File: src/rtl/s2p_receiver_pkg.sv
// Shared constants and helpers for the serial-to-parallel receiver.
package s2p_receiver_pkg;

  localparam int unsigned DefaultWidth = 4;

  // Bit-counter width for an N-bit frame: ceil(log2(N)), never less than 1.
  function automatic int unsigned cnt_width(input int unsigned n);
    return (n < 2) ? 1 : $clog2(n);
  endfunction

endpackage

File: src/rtl/s2p_bitcnt.sv
// Frame bit counter: counts accepted bits 0..N-1, wraps, flags the last bit of a frame.
module s2p_bitcnt #(
  parameter int unsigned N  = 4,
  parameter int unsigned CW = 2
) (
  input  logic          Clock,
  input  logic          Resetn,
  input  logic          en_i,
  input  logic          clr_i,
  output logic [CW-1:0] cnt_o,
  output logic          last_o
);

  logic [CW-1:0] cnt_q, cnt_d;

  assign last_o = (cnt_q == CW'(N - 1));
  assign cnt_o  = cnt_q;

  always_comb begin
    cnt_d = cnt_q;
    if (clr_i) begin
      cnt_d = '0;
    end else if (en_i) begin
      cnt_d = last_o ? '0 : cnt_q + CW'(1);
    end
  end

  always_ff @(posedge Clock or negedge Resetn) begin
    if (!Resetn) begin
      cnt_q <= '0;
    end else begin
      cnt_q <= cnt_d;
    end
  end

endmodule

File: src/rtl/s2p_receiver.sv
// LSB-first serial-to-parallel receiver with a one-word valid/ready output slot
// and a sticky overrun flag for words dropped while the slot was occupied.
module s2p_receiver
  import s2p_receiver_pkg::*;
#(
  parameter int unsigned N = DefaultWidth
) (
  input  logic         Clock,
  input  logic         Resetn,
  input  logic         w,
  input  logic         En,
  input  logic         Clr,
  input  logic         Ready,
  output logic [N-1:0] Q,
  output logic         Valid,
  output logic         Overrun,
  output logic         Busy
);

  localparam int unsigned CW = cnt_width(N);

  logic [N-1:0]  s_q, s_d;
  logic [N-1:0]  q_q, q_d;
  logic          valid_q, valid_d;
  logic          overrun_q, overrun_d;
  logic [CW-1:0] cnt;
  logic          last_bit;
  logic          accept;
  logic          complete;
  logic          slot_free;
  logic [N-1:0]  word;

  s2p_bitcnt #(
    .N  (N),
    .CW (CW)
  ) u_bitcnt (
    .Clock  (Clock),
    .Resetn (Resetn),
    .en_i   (En),
    .clr_i  (Clr),
    .cnt_o  (cnt),
    .last_o (last_bit)
  );

  // Clr takes priority over En: a bit arriving with Clr is dropped.
  assign accept    = En & ~Clr;
  assign complete  = accept & last_bit;
  assign slot_free = ~valid_q | Ready;
  assign word      = {w, s_q[N-1:1]};

  always_comb begin
    s_d       = s_q;
    q_d       = q_q;
    valid_d   = valid_q;
    overrun_d = overrun_q;

    if (Clr) begin
      s_d       = '0;
      overrun_d = 1'b0;
    end else if (accept) begin
      s_d = word;
    end

    if (complete) begin
      if (slot_free) begin
        q_d     = word;
        valid_d = 1'b1;
      end else begin
        overrun_d = 1'b1;
      end
    end else if (valid_q && Ready) begin
      valid_d = 1'b0;
    end
  end

  always_ff @(posedge Clock or negedge Resetn) begin
    if (!Resetn) begin
      s_q       <= '0;
      q_q       <= '0;
      valid_q   <= 1'b0;
      overrun_q <= 1'b0;
    end else begin
      s_q       <= s_d;
      q_q       <= q_d;
      valid_q   <= valid_d;
      overrun_q <= overrun_d;
    end
  end

  assign Q       = q_q;
  assign Valid   = valid_q;
  assign Overrun = overrun_q;
  assign Busy    = (cnt != '0);

endmodule
File: config.mk
export PLATFORM = asap7
export DESIGN_NAME = s2p_receiver
export DESIGN_NICKNAME = d
export VERILOG_FILES = /design/src/rtl/s2p_receiver_pkg.sv /design/src/rtl/s2p_bitcnt.sv /design/src/rtl/s2p_receiver.sv
export SDC_FILE = /design/constraint.sdc
export NUM_CORES = 1
export LEC_CHECK = 0
export BUFFER_PORTS_ARGS = -buffer_cell BUFx2_ASAP7_75t_R
export CORE_AREA = 1 1 5.1 5.3
export CORNER = TC
export DETAILED_ROUTE_END_ITERATION = 10
export DIE_AREA = 0 0 6.1 6.3
export PLACE_DENSITY = 0.73
export SLEW_MARGIN = 5
export SYNTH_ARGS = -nofsm -noshare
export SYNTH_HDL_FRONTEND = slang
export SYNTH_HIERARCHICAL = 1
export SYNTH_MINIMUM_KEEP_SIZE = 0
export SYNTH_SLANG_ARGS = --single-unit
File: constraint.sdc
# times in ps, capacitances in fF
create_clock -name Clock -period 425 [get_ports Clock]
set_input_delay 42.5 -clock Clock [delete_from_list [all_inputs] [get_ports Clock]]
set_output_delay 42.5 -clock Clock [all_outputs]
set_load 2 [all_outputs]
Yosys cells after proc, flatten, opt, wreduce, memory -nomap -nowiden --
Cells that the tools add are included.
Cells by class: add/sub/neg operators 1, equal/unequal tests 2, multiplexer cells 11, bitwise gates (word level) 5, reduce and logical (&&, ||, !) cells 7
Operator list (number):
- 4-bit 2-to-1 mux | 2
- 2-bit nonzero test | 4
- 1-bit 2-to-1 mux | 6
- 2-bit 2-to-1 mux | 3
- 2-bit AND reduction | 2
- 2-bit by 1-bit adder with 2-bit output (second input constant) | 1
- 1-bit bitwise AND | 2
- 2-bit == test (second input constant) | 1
- 2-bit by 1-bit inequality test with 1-bit output (second input constant) | 1
- 1-bit NOT | 2
- 1-bit logical AND | 1
- 1-bit OR | 1
Word-level totals: flip-flop bits (word level) 12, input port bits 6, output and inout port bits 7, word-level logic and storage cells 31

Longest topological paths before layout --
Gate-level depths: netlist of the first run.
depth in word-level cells 5, mapped depth 4, mapped depth without buffers 4

Cells and area by module --
The synthesis of the first run kept the hierarchy.
Modules (own cells, without submodules):
- s2p_receiver | times used 1, cells an instance 42, area each 6.342 um2, seq. area each 3.412 um2
- s2p_bitcnt | times used 1, cells an instance 12, area each 1.589 um2, seq. area each 0.758 um2

Worst setup path before layout of the first run --
OpenSTA, ideal clock, no wires.
path type reg-to-reg, start register u_bitcnt.cnt_q[0], in the netlist u_bitcnt/cnt_o[0], end register q_q[0], in the netlist Q[0], library setup time 23.5 ps, arrival time 172.0 ps, data required time 401.5 ps, slack 229.4 ps, stages on the path, launching flop included 5, path buffers 0, period minus slack after synthesis 195.6 ps, cells stage by stage DFFASRHQNx1 -> NOR2x1 -> NAND2x2 -> OR3x2 -> AOI21x1
Between the ends: word-level cells in the longest chain between the ends 3
RTL lines:
- start: declaration | line s2p_bitcnt.sv:14 | logic [CW-1:0] cnt_q, cnt_d;
- start signal: assignment | line s2p_bitcnt.sv:32 | cnt_q <= cnt_d;
- 2-bit == test | line s2p_bitcnt.sv:16 | assign last_o = (cnt_q == CW'(N - 1));
- net last_bit | line s2p_receiver.sv:27 | logic last_bit;
- 1-bit bitwise AND | line s2p_receiver.sv:47 | assign complete = accept & last_bit;
- 2-bit AND reduction (no line)
- end signal: assignment | line s2p_receiver.sv:84 | q_q <= q_d;
- end: declaration | line s2p_receiver.sv:23 | logic [N-1:0] q_q, q_d;
The timed path passes the listed nets, and every way through them passes these cells. A chain may end at the register's enable or synchronous reset.

Final worst setup path of the first run --
start register u_bitcnt.cnt_q[0], in the netlist u_bitcnt/cnt_o[0], end output Busy
Between the ends: word-level cells in the longest chain between the ends 1
RTL lines:
- 2-bit nonzero test | line s2p_receiver.sv:93 | assign Busy = (cnt != '0);
- end: declaration | line s2p_receiver.sv:17 | output logic Busy
Every way passes these cells.

==> impl_metrics.json, run 1 <==
{
  "finalWorstSetupSlack_ps": 208.0,
  "slowest_delay_ps": 78,
  "detail_route.wl_per_cell_um": 1.110,
  "diodes": 0,
  "cts_root_buf": "BUFx2",
  "r2r-end": "Q[0]",
  "worstPathArrival_ps": 174,
  "finalHoldViolCount": 0,
  "dieWidth_um": 6.100,
  "synthCells": 54,
  "coreArea_sq_um": 16.40,
  "reg2reg_from": "u_bitcnt/cnt_o[0]",
  "dp_hpwl_um": 97.50,
  "vias": 532,
  "cp_data_required_time_ps": 383,
  "p_sw_share_pct": 32.76,
  "ys_warn_count": 33,
  "tightest_slew_ps": 50.57,
  "cts_tree": "built",
  "p_leak_uw": 0.006516,
  "crit_fanout": 4,
  "status": "finished clean",
  "cts_resized": 0,
  "drv_slew": 0,
  "crit_type": "flip-flop to primary output",
  "startpoint_type": "flip-flop",
  "globalRouteOverflowTotal": 0,
  "num_rows": 15,
  "ys_types": 19,
  "clkPwrFrac_pct": 29.7,
  "cp_num_buf_inv": 2,
  "grt_start_max_net_pins": 12,
  "min_path_type": "input pin to asynchronous set/reset pin",
  "internal_power_uw": 44.78,
  "rsz0062_at_grt": "no",
  "cts-hold-fix-buffers": 1,
  "dr.pass1.iters": 2,
  "combPwrFrac_pct": 24.0,
  "multiInputGateArea_sq_um": 2.974,
  "layout-drive-gt1-share_pct": 36.71,
  "avgSynthCellArea_sq_um": 0.1469,
  "drt_iter0_markers": 13,
  "clock-sinks": 11,
  "clkTransAtPathRegs_ps": 21,
  "die_area_sq_um": 38.43,
  "p_sw_uw": 21.82,
  "cts_buffer_depth": 2,
  "crit_chain": "INVx2 > OR2x2 > BUFx2",
  "ys_ff_latch": 11,
  "yosys-top-cells-area": "DFFASRHQNx1, AND5x1, AOI21x1",
  "die_h_um": 6.300,
  "wirelength_um": 121,
  "setup_viol": 0,
  "mostFrequentLayoutCells": "BUFx2, DFFASRHQNx1, TIEHIx1, INVx1",
  "cp_top_family": "flip-flops",
  "seq_power_share_pct": 46.2,
  "nets": 86,
  "final_cells": 109,
  "r2r_cells": 4,
  "htree_levels": 1,
  "max-cap-violations": 0,
  "port_buffers": 12,
  "io_pins": 13,
  "r2r_setup_slack_ps": 219,
  "dp_slack_ps": 219.6,
  "max_freq_mhz": 4609,
  "p_total_uw": 66.60,
  "grt_use_total_pct": 4.346,
  "place.gp.congestion": 0.4789,
  "worstSkewPairLatency_ps": 40,
  "finalCritPeriodShare_pct": 51.05,
  "synth_top_cell_area_share_pct": 52.57,
  "cts_buffers": 3,
  "setup_tns_ps": 0,
  "cp-end-kind": "primary output",
  "cts_setup_buffers": 0,
  "grt_first_pass_wirelength_um": 205,
  "finClkSkew_ps": 2.217,
  "area_delta_synth_final_pct": 29.77,
  "post-route-drc-count": 0,
  "synth_top_area_cell": "DFFASRHQNx1",
  "peakVddDrop_uv": 1609,
  "antenna_left": 0,
  "dp_cells": 104,
  "min_period_ps": 217.0,
  "yosysSeqAreaShare_pct": 52.57,
  "seq_area_sq_um": 4.170,
  "final_common_cell": "BUFx2",
  "vias_per_cell": 4.881,
  "fill_cells": 99,
  "slowest_stage": "DFFASRHQNx1",
  "initial_core_util_pct": 48.36,
  "relSlewSlack_pct": 84.20,
  "powerDensity_nw_per_um2": 6470,
  "grt_pass1_vias": 517,
  "synthesis.area_sq_um": 7.932
}
## registers in the layout (all words and copies together) (netlist names)
register and cells:
Overrun 1, Q 4, Valid 1, s_q 3, u_bitcnt/cnt_o 2
## how the worst max path moves through the flow
| stage | start | endpoint | slack [ps] | cells after the start |
|---|---|---|---|---|
| global route | u_bitcnt/cnt_o[0] | Busy | 203 | 3 |
| global placement | u_bitcnt/cnt_o[0] | Q[0] | 224 | 4 |
| floorplan | u_bitcnt/cnt_o[0] | Q[0] | 229 | 4 |
| detailed placement | u_bitcnt/cnt_o[0] | Q[0] | 220 | 4 |
| CTS | u_bitcnt/cnt_o[0] | Busy | 207 | 3 |
| finish | u_bitcnt/cnt_o[0] | Busy | 208 | 3 |
## power by group through the flow
stage	logic, uW	clock network [uW]	registers [uW]
after floorplan	10.4	0	31.1
after global placement	15.9	0	31.5
after detailed placement	16.0	0	31.5
after CTS	16.2	20.3	30.9
after global routing	16.9	21.0	31.1
final	16.0	19.8	30.8
## through the flow
step / instance area, sq um / utilization [%] / hold WS [ps]
after global placement: 9.929 / 60.53 / 46.30
after CTS: 10.29 / 62.76 / 13.30
after floorplan: 8.325 / - / 21.34
final: 10.29 / 62.76 / 13.34
after detailed placement: 9.929 / 60.53 / 46.69
after global routing: 10.29 / 62.76 / 13.61
## kinds of logic after synthesis
group,synth area share (%)
other cells,1.103
buf+inv,8.824
compound gates,15.44
xor+xnor,2.022
simple gates,20.04
flops,52.57
## worst register-to-register path, delay by kind of cell, from the launching register on
family / cells / stage delay, ps
AND/OR/NAND/NOR: 3 / 95
flip-flops: 1 / 78
AO/OA/AOI/OAI: 1 / 15
## area by class of cell
| cell class | count | area share (%) |
|---|---|---|
| Sequential cell | 11 | 40.51 |
| Multi-Input combinational cell | 28 | 28.90 |
| Timing Repair Buffer | 13 | 9.207 |
| Tap cell | 30 | 8.499 |
| Inverter | 12 | 5.382 |
| Tie cell | 11 | 4.674 |
| Clock buffer | 4 | 2.833 |
## cell usage after synthesis (all sizes together)
| master | number |
|---|---|
| INV | 12 |
| AO21 | 2 |
| DFFASRHQN | 11 |
| TIEHI | 2 |
| NAND2 | 4 |
| XOR2 | 1 |
| OA211 | 3 |
| BUF | 1 |
| OAI21 | 1 |
| AND5 | 4 |
| OR2 | 2 |
| AOI21 | 4 |
| NOR2 | 4 |
| OA21 | 1 |
| OR3 | 2 |
## per-layer routing
layer | wire (um) | part of all wire [%] | vias up | GRT usage, %
M7 | 0 | 0 | - | 0
M6 | 0 | 0 | 0 | 0
M5 | 9 | 7.4 | 0 | 3.917
M2 | 37 | 31 | 279 | 8.063
M3 | 60 | 50 | 30 | 7.974
M4 | 14 | 12 | 10 | 1.606
M1 | - | - | 213 | -
Power figures use the tool's default switching activity.
==> run 2, diff against run 1 <==
Settings changed: CORE_AREA 1 1 5.1 5.3 to unset, CORE_UTILIZATION set to 47, DIE_AREA 0 0 6.1 6.3 to unset, PLACE_DENSITY 0.73 to 0.74.
Clock period 425 ps to 190 ps, I/O delays scaled along.
==> run 2 against run 1 <==
Against the previous run:
- the run now ends with negative setup slack unresolved
- via count rose by 15%
- worst setup slack got worse by 210 ps
- flip-flop and latch count did not move
- critical path depth rose by 1
- non-clock buffer count rose by 6
- routed wire length rose by 11%
- largest cell class unchanged
- clock power rose by 120%
- cell count rose by 3.7%
- power rose by 130%
- global-route usage rose by 0.82 points
- clock skew fell by 0.068 ps
==> impl_metrics.json, run 2 (synthesis results as in run 1) <==
{
  "worstPathArrival_ps": 177,
  "num_rows": 14,
  "grt_first_pass_wirelength_um": 225,
  "rsz0062_at_grt": "yes",
  "layout-drive-gt1-share_pct": 41.18,
  "drv_slew": 0,
  "die_area_sq_um": 37.30,
  "globalRouteOverflowTotal": 0,
  "wl_m3_um": 68,
  "finalHoldViolCount": 0,
  "nets": 92,
  "clkTransAtPathRegs_ps": 20,
  "busiest_layer": "M3",
  "dieWidth_um": 6.107,
  "area_delta_synth_final_pct": 35.47,
  "status": "finished, violations left",
  "crit_end": "Busy",
  "cts_buffers": 3,
  "min_path_type": "input pin to asynchronous set/reset pin",
  "drt_iter0_markers": 0,
  "routed-wl-m4_um": 13,
  "final_common_cell": "BUFx2",
  "port_buffers": 12,
  "p_leak_uw": 0.007320,
  "finalCritPeriodShare_pct": 103.3,
  "largest_register_ffs": 4,
  "coreArea_sq_um": 15.31,
  "worstSkewPairLatency_ps": 40,
  "htree_levels": 1,
  "cp-end-kind": "primary output",
  "powerDensity_nw_per_um2": 14230,
  "r2r_setup_slack_ps": 4,
  "vias_per_cell": 5.398,
  "fill_cells": 85,
  "place.gp.congestion": 0.4862,
  "r2r-end": "Q[0]",
  "peakVddDrop_uv": 3634,
  "finClkSkew_ps": 2.149,
  "initial_core_util_pct": 51.81,
  "crit_fanout": 2,
  "wirelength_um": 134,
  "cts_buffer_depth": 2,
  "dp_cells": 104,
  "grt_pass1_vias": 569,
  "cts_root_buf": "BUFx2",
  "tightest_slew_ps": 49.64,
  "crit_type": "flip-flop to primary output",
  "gr-usage-m4_pct": 2.007,
  "antenna_left": 0,
  "wl_m2_um": 45,
  "m3_usage_pct": 9.892,
  "finalWorstSetupSlack_ps": -6.262,
  "diodes": 0,
  "dr.pass1.iters": 1,
  "grt_use_total_pct": 5.167,
  "final_cells": 113,
  "m2_usage_pct": 9.709,
  "io_pins": 13,
  "min_period_ps": 196.3,
  "violations": "negative setup slack",
  "die_h_um": 6.107,
  "r2r_cells": 4,
  "setup_viol": 1,
  "reg2reg_from": "u_bitcnt/cnt_o[1]",
  "cp_data_required_time_ps": 171,
  "dp_hpwl_um": 100.4,
  "crit_start": "u_bitcnt/cnt_o[0]",
  "clock-sinks": 11,
  "post-route-drc-count": 0,
  "vias": 610,
  "setup_tns_ps": -6.262,
  "mostFrequentLayoutCells": "BUFx2, DFFASRHQNx1, TIEHIx1, INVx1, BUFx3",
  "grt_start_max_net_pins": 12,
  "cts_tree": "built",
  "startpoint_type": "flip-flop",
  "max_freq_mhz": 5095,
  "relSlewSlack_pct": 84.49,
  "detail_route.wl_per_cell_um": 1.186,
  "max-cap-violations": 0
}
[run 2: changes by cell type in the layout (fill, tap and decap cells not counted)]
| cell | before | now |
|---|---|---|
| BUFx3 | 0 | 5 |
| BUFx2 | 17 | 18 |
[run 2: metal layers]
layer	share of wire [%]	up-vias
M1	-	225
M2	34	327
M3	51	48
M4	9.7	10
M5	5.2	0
M6	0	0
M7	0	-
[run 2: worst min path at each step]
stage	from	slack, ps	endpoint	cells after the start
after floorplan	Resetn	-2	Overrun	0
after global placement	Resetn	23	Valid	1
after detailed placement	Resetn	23	Valid	1
after CTS	Resetn	6	Valid	3
after global routing	Resetn	6	Overrun	3
final	Resetn	6	Valid	3
[run 2: report_power, final]
group	leakage (uW)	switching, uW	internal [uW]
sequential	0.00181	6.21	62.1
combinational	0.00524	20.9	19.8
clock	0.000273	22.6	21.3
total	0.00732	49.7	103
[run 2: repair_timing]
item | CTS | global route
gates resized for setup | 1 | 0
endpoints found under the setup margin | 1 | 5
hold endpoints to repair | 14 | 0
gates cloned | 0 | 0
hold buffers | 3 | 0
setup buffers | 1 | 1
pin swaps | 1 | 2
[run 2: critical path, stage by stage (launching register included)]
cell,delay (ps)
DFFASRHQNx1,64
BUFx3,24
INVx2,7
OR2x2,22
BUFx3,19
[run 2: stage by stage]
step	worst slack (ps)	power, uW	utilization (%)	area, sq um	hold slack (ps)
CTS	-6.030	152.7	69.62	10.66	6.111
detailed placement	1.546	108.1	65.62	10.05	23.27
floorplan	-3.228	92.95	-	8.325	-2.163
finish	-6.262	153.0	70.19	10.75	5.883
global placement	5.965	107.5	65.62	10.05	22.91
global route	-10.71	157.9	70.19	10.75	6.309
[run 2: layout make-up]
| type | count | area [sq um] | area share, % |
|---|---|---|---|
| clock buffers | 4 | 0.2916 | 2.714 |
| multi-input cells | 28 | 2.974 | 27.68 |
| repair buffers | 19 | 1.458 | 13.57 |
| inverters | 12 | 0.5540 | 5.156 |
| well taps | 28 | 0.8165 | 7.598 |
| tie cells | 11 | 0.4811 | 4.478 |
| flip-flops and latches | 11 | 4.170 | 38.81 |
==> run 3, diff against run 2 <==
--- a/config.mk
+++ b/config.mk
@@ -7,7 +7,8 @@
 export LEC_CHECK = 0
-export BUFFER_PORTS_ARGS = -buffer_cell BUFx2_ASAP7_75t_R
-export CORE_UTILIZATION = 47
+export CORE_AREA = 1 1 5.1 5.3
 export CORNER = TC
 export DETAILED_ROUTE_END_ITERATION = 10
-export PLACE_DENSITY = 0.74
+export DIE_AREA = 0 0 6.1 6.3
+export DONT_BUFFER_PORTS = 1
+export PLACE_DENSITY = 0.68
 export SLEW_MARGIN = 5
==> constraint.sdc (replaced) <==
# times in ps, capacitances in fF
create_clock -name Clock -period 190 [get_ports Clock]
set_input_delay 9.5 -clock Clock [delete_from_list [all_inputs] [get_ports Clock]]
set_output_delay 9.5 -clock Clock [all_outputs]
set_load 2 [all_outputs]
==> run 3 against run 2 <==
Against the previous run:
- the run now ends clean
- core utilization decreased by 6.5 points
- combinational power shrank 20%
- first-iteration DRC count grew 2
- flip-flop and latch count is the same
- design area decreased by 2.7%
- worst setup slack better by 12 ps
- critical endpoint is now Q[3]
==> impl_metrics.json, run 3 (synthesis results as in run 1) <==
{
  "status": "finished clean",
  "nets": 87,
  "crit_fanout": 5,
  "io_pins": 13,
  "worstPathArrival_ps": 218,
  "cp-end-kind": "flip-flop",
  "startpoint_type": "flip-flop",
  "final_common_cell": "BUFx2",
  "cts_root_buf": "BUFx2",
  "dp_slack_ps": 5.199,
  "grt_pass1_vias": 549,
  "whs_ps": 0.7024,
  "min_period_ps": 183.8,
  "max_freq_mhz": 5440,
  "detail_route.wl_per_cell_um": 1.218,
  "htree_levels": 1,
  "r2r_cells": 4,
  "crit_chain": "NOR2x2 > NAND2x2 > OR3x2 > AO21x2",
  "vias_per_cell": 5.018,
  "cp_top_family": "simple AND/OR/NAND/NOR gates",
  "dieWidth_um": 6.100,
  "setup_viol": 0,
  "powerDensity_nw_per_um2": 13830,
  "rsz0062_at_grt": "no",
  "mostFrequentLayoutCells": "BUFx2, DFFASRHQNx1, TIEHIx1, INVx1",
  "clock-sinks": 11,
  "slowest_stage": "DFFASRHQNx1",
  "port_buffers": 0,
  "placed_area_sq_um": 9.229,
  "final_cell_area_sq_um": 10.45,
  "layout-drive-gt1-share_pct": 38.75,
  "p_leak_uw": 0.006653,
  "grt_use_total_pct": 4.675,
  "cts_setup_buffers": 0,
  "final_util_pct": 63.73,
  "finalWorstSetupSlack_ps": 6.175,
  "cts_buffers": 3,
  "finalCritPeriodShare_pct": 96.75,
  "drt_iter0_markers": 2,
  "die_area_sq_um": 38.43,
  "drv_slew": 0,
  "crit_type": "flip-flop to flip-flop",
  "slowest_delay_ps": 72,
  "hold_path_end": "Q[1]",
  "relSlewSlack_pct": 84.71,
  "globalRouteOverflowTotal": 0,
  "peakVddDrop_uv": 4322,
  "vias": 552,
  "area_delta_synth_final_pct": 31.79,
  "post-route-drc-count": 0,
  "min_path_cells": 2,
  "tightest_slew_ps": 48.92,
  "setup_tns_ps": 0,
  "clkTransAtPathRegs_ps": 21,
  "fill_cells": 84,
  "initial_core_util_pct": 48.36,
  "grt_start_max_net_pins": 12,
  "largest_register_ffs": 4,
  "cts_tree": "built",
  "dr.pass1.iters": 2,
  "num_rows": 15,
  "finClkSkew_ps": 2.702,
  "reg2reg_from": "u_bitcnt/cnt_o[0]",
  "coreArea_sq_um": 16.40,
  "grt_first_pass_wirelength_um": 223,
  "cts_buffer_depth": 2,
  "diodes": 0,
  "wirelength_um": 134,
  "place.gp.congestion": 0.4939,
  "worstSkewPairLatency_ps": 40,
  "min_path_type": "input pin to flip-flop",
  "cp_num_buf_inv": 0,
  "antenna_left": 0,
  "cp_data_required_time_ps": 225,
  "crit_start": "u_bitcnt/cnt_o[0]",
  "r2r_setup_slack_ps": 6,
  "r2r-end": "Q[3]",
  "die_h_um": 6.300,
  "finalHoldViolCount": 0,
  "dp_hpwl_um": 98.40,
  "min-delay-start": "En",
  "max-cap-violations": 0
}
-- run 3: changes by cell type in the layout (fill, tap and decap cells not counted) --
cell    delta
BUFx3      -3
BUFx2      -2
NOR2x1     -1
NOR2x2     +1
-- run 3: power by group --
group | switching (uW) | internal, uW | total (uW)
registers | 6.61 | 62.1 | 68.7
logic | 18.8 | 13.8 | 32.6
clock network | 22.0 | 21.3 | 43.3
-- run 3: worst register-to-register path: cells and delay by family, from the launching register on --
| kind | cells | stage delay [ps] |
|---|---|---|
| simple gates | 3 | 78 |
| flops | 1 | 72 |
| compound gates | 1 | 28 |
-- run 3: routing by layer --
layer / wire length, um / global-route usage, % / up-vias
M7: 0 / 0 / -
M6: 0 / 0 / 0
M5: 6 / 2.612 / 0
M4: 16 / 2.638 / 8
M3: 62 / 8.706 / 34
M2: 49 / 9.224 / 295
M1: - / - / 215
-- run 3: what timing repair did --
action,4_1_cts,5_1_grt
gates resized for setup,0,1
hold buffers,11,1
hold endpoints to repair,22,1
setup endpoints to repair,0,3
-- run 3: how the worst max path moves through the flow --
stage,end,slack [ps],depth (start not counted)
after detailed placement,Q[0],5,4
after floorplan,Q[0],-3,4
after global placement,Q[1],6,4
final,Q[3],6,4
after CTS,Q[3],4,4
after global routing,Q[2],2,4
-- run 3: metrics by stage --
stage / instances / total power [uW]
after floorplan: 63 / 92.95
after global placement: 94 / 95.24
after detailed placement: 94 / 95.77
after CTS: 109 / 144.3
after global routing: 110 / 149.8
final: 110 / 144.6
-- run 3: area by class of cell --
cell class                 count  area (sq um)  area share, %
tap                           30        0.8748          8.368
timing repair buffer          14         1.050          10.04
clock buffer                   4        0.2916          2.789
tie                           11        0.4811          4.602
multi-input combinational     28         3.033          29.01
sequential                    11         4.170          39.89
inverter                      12        0.5540          5.300
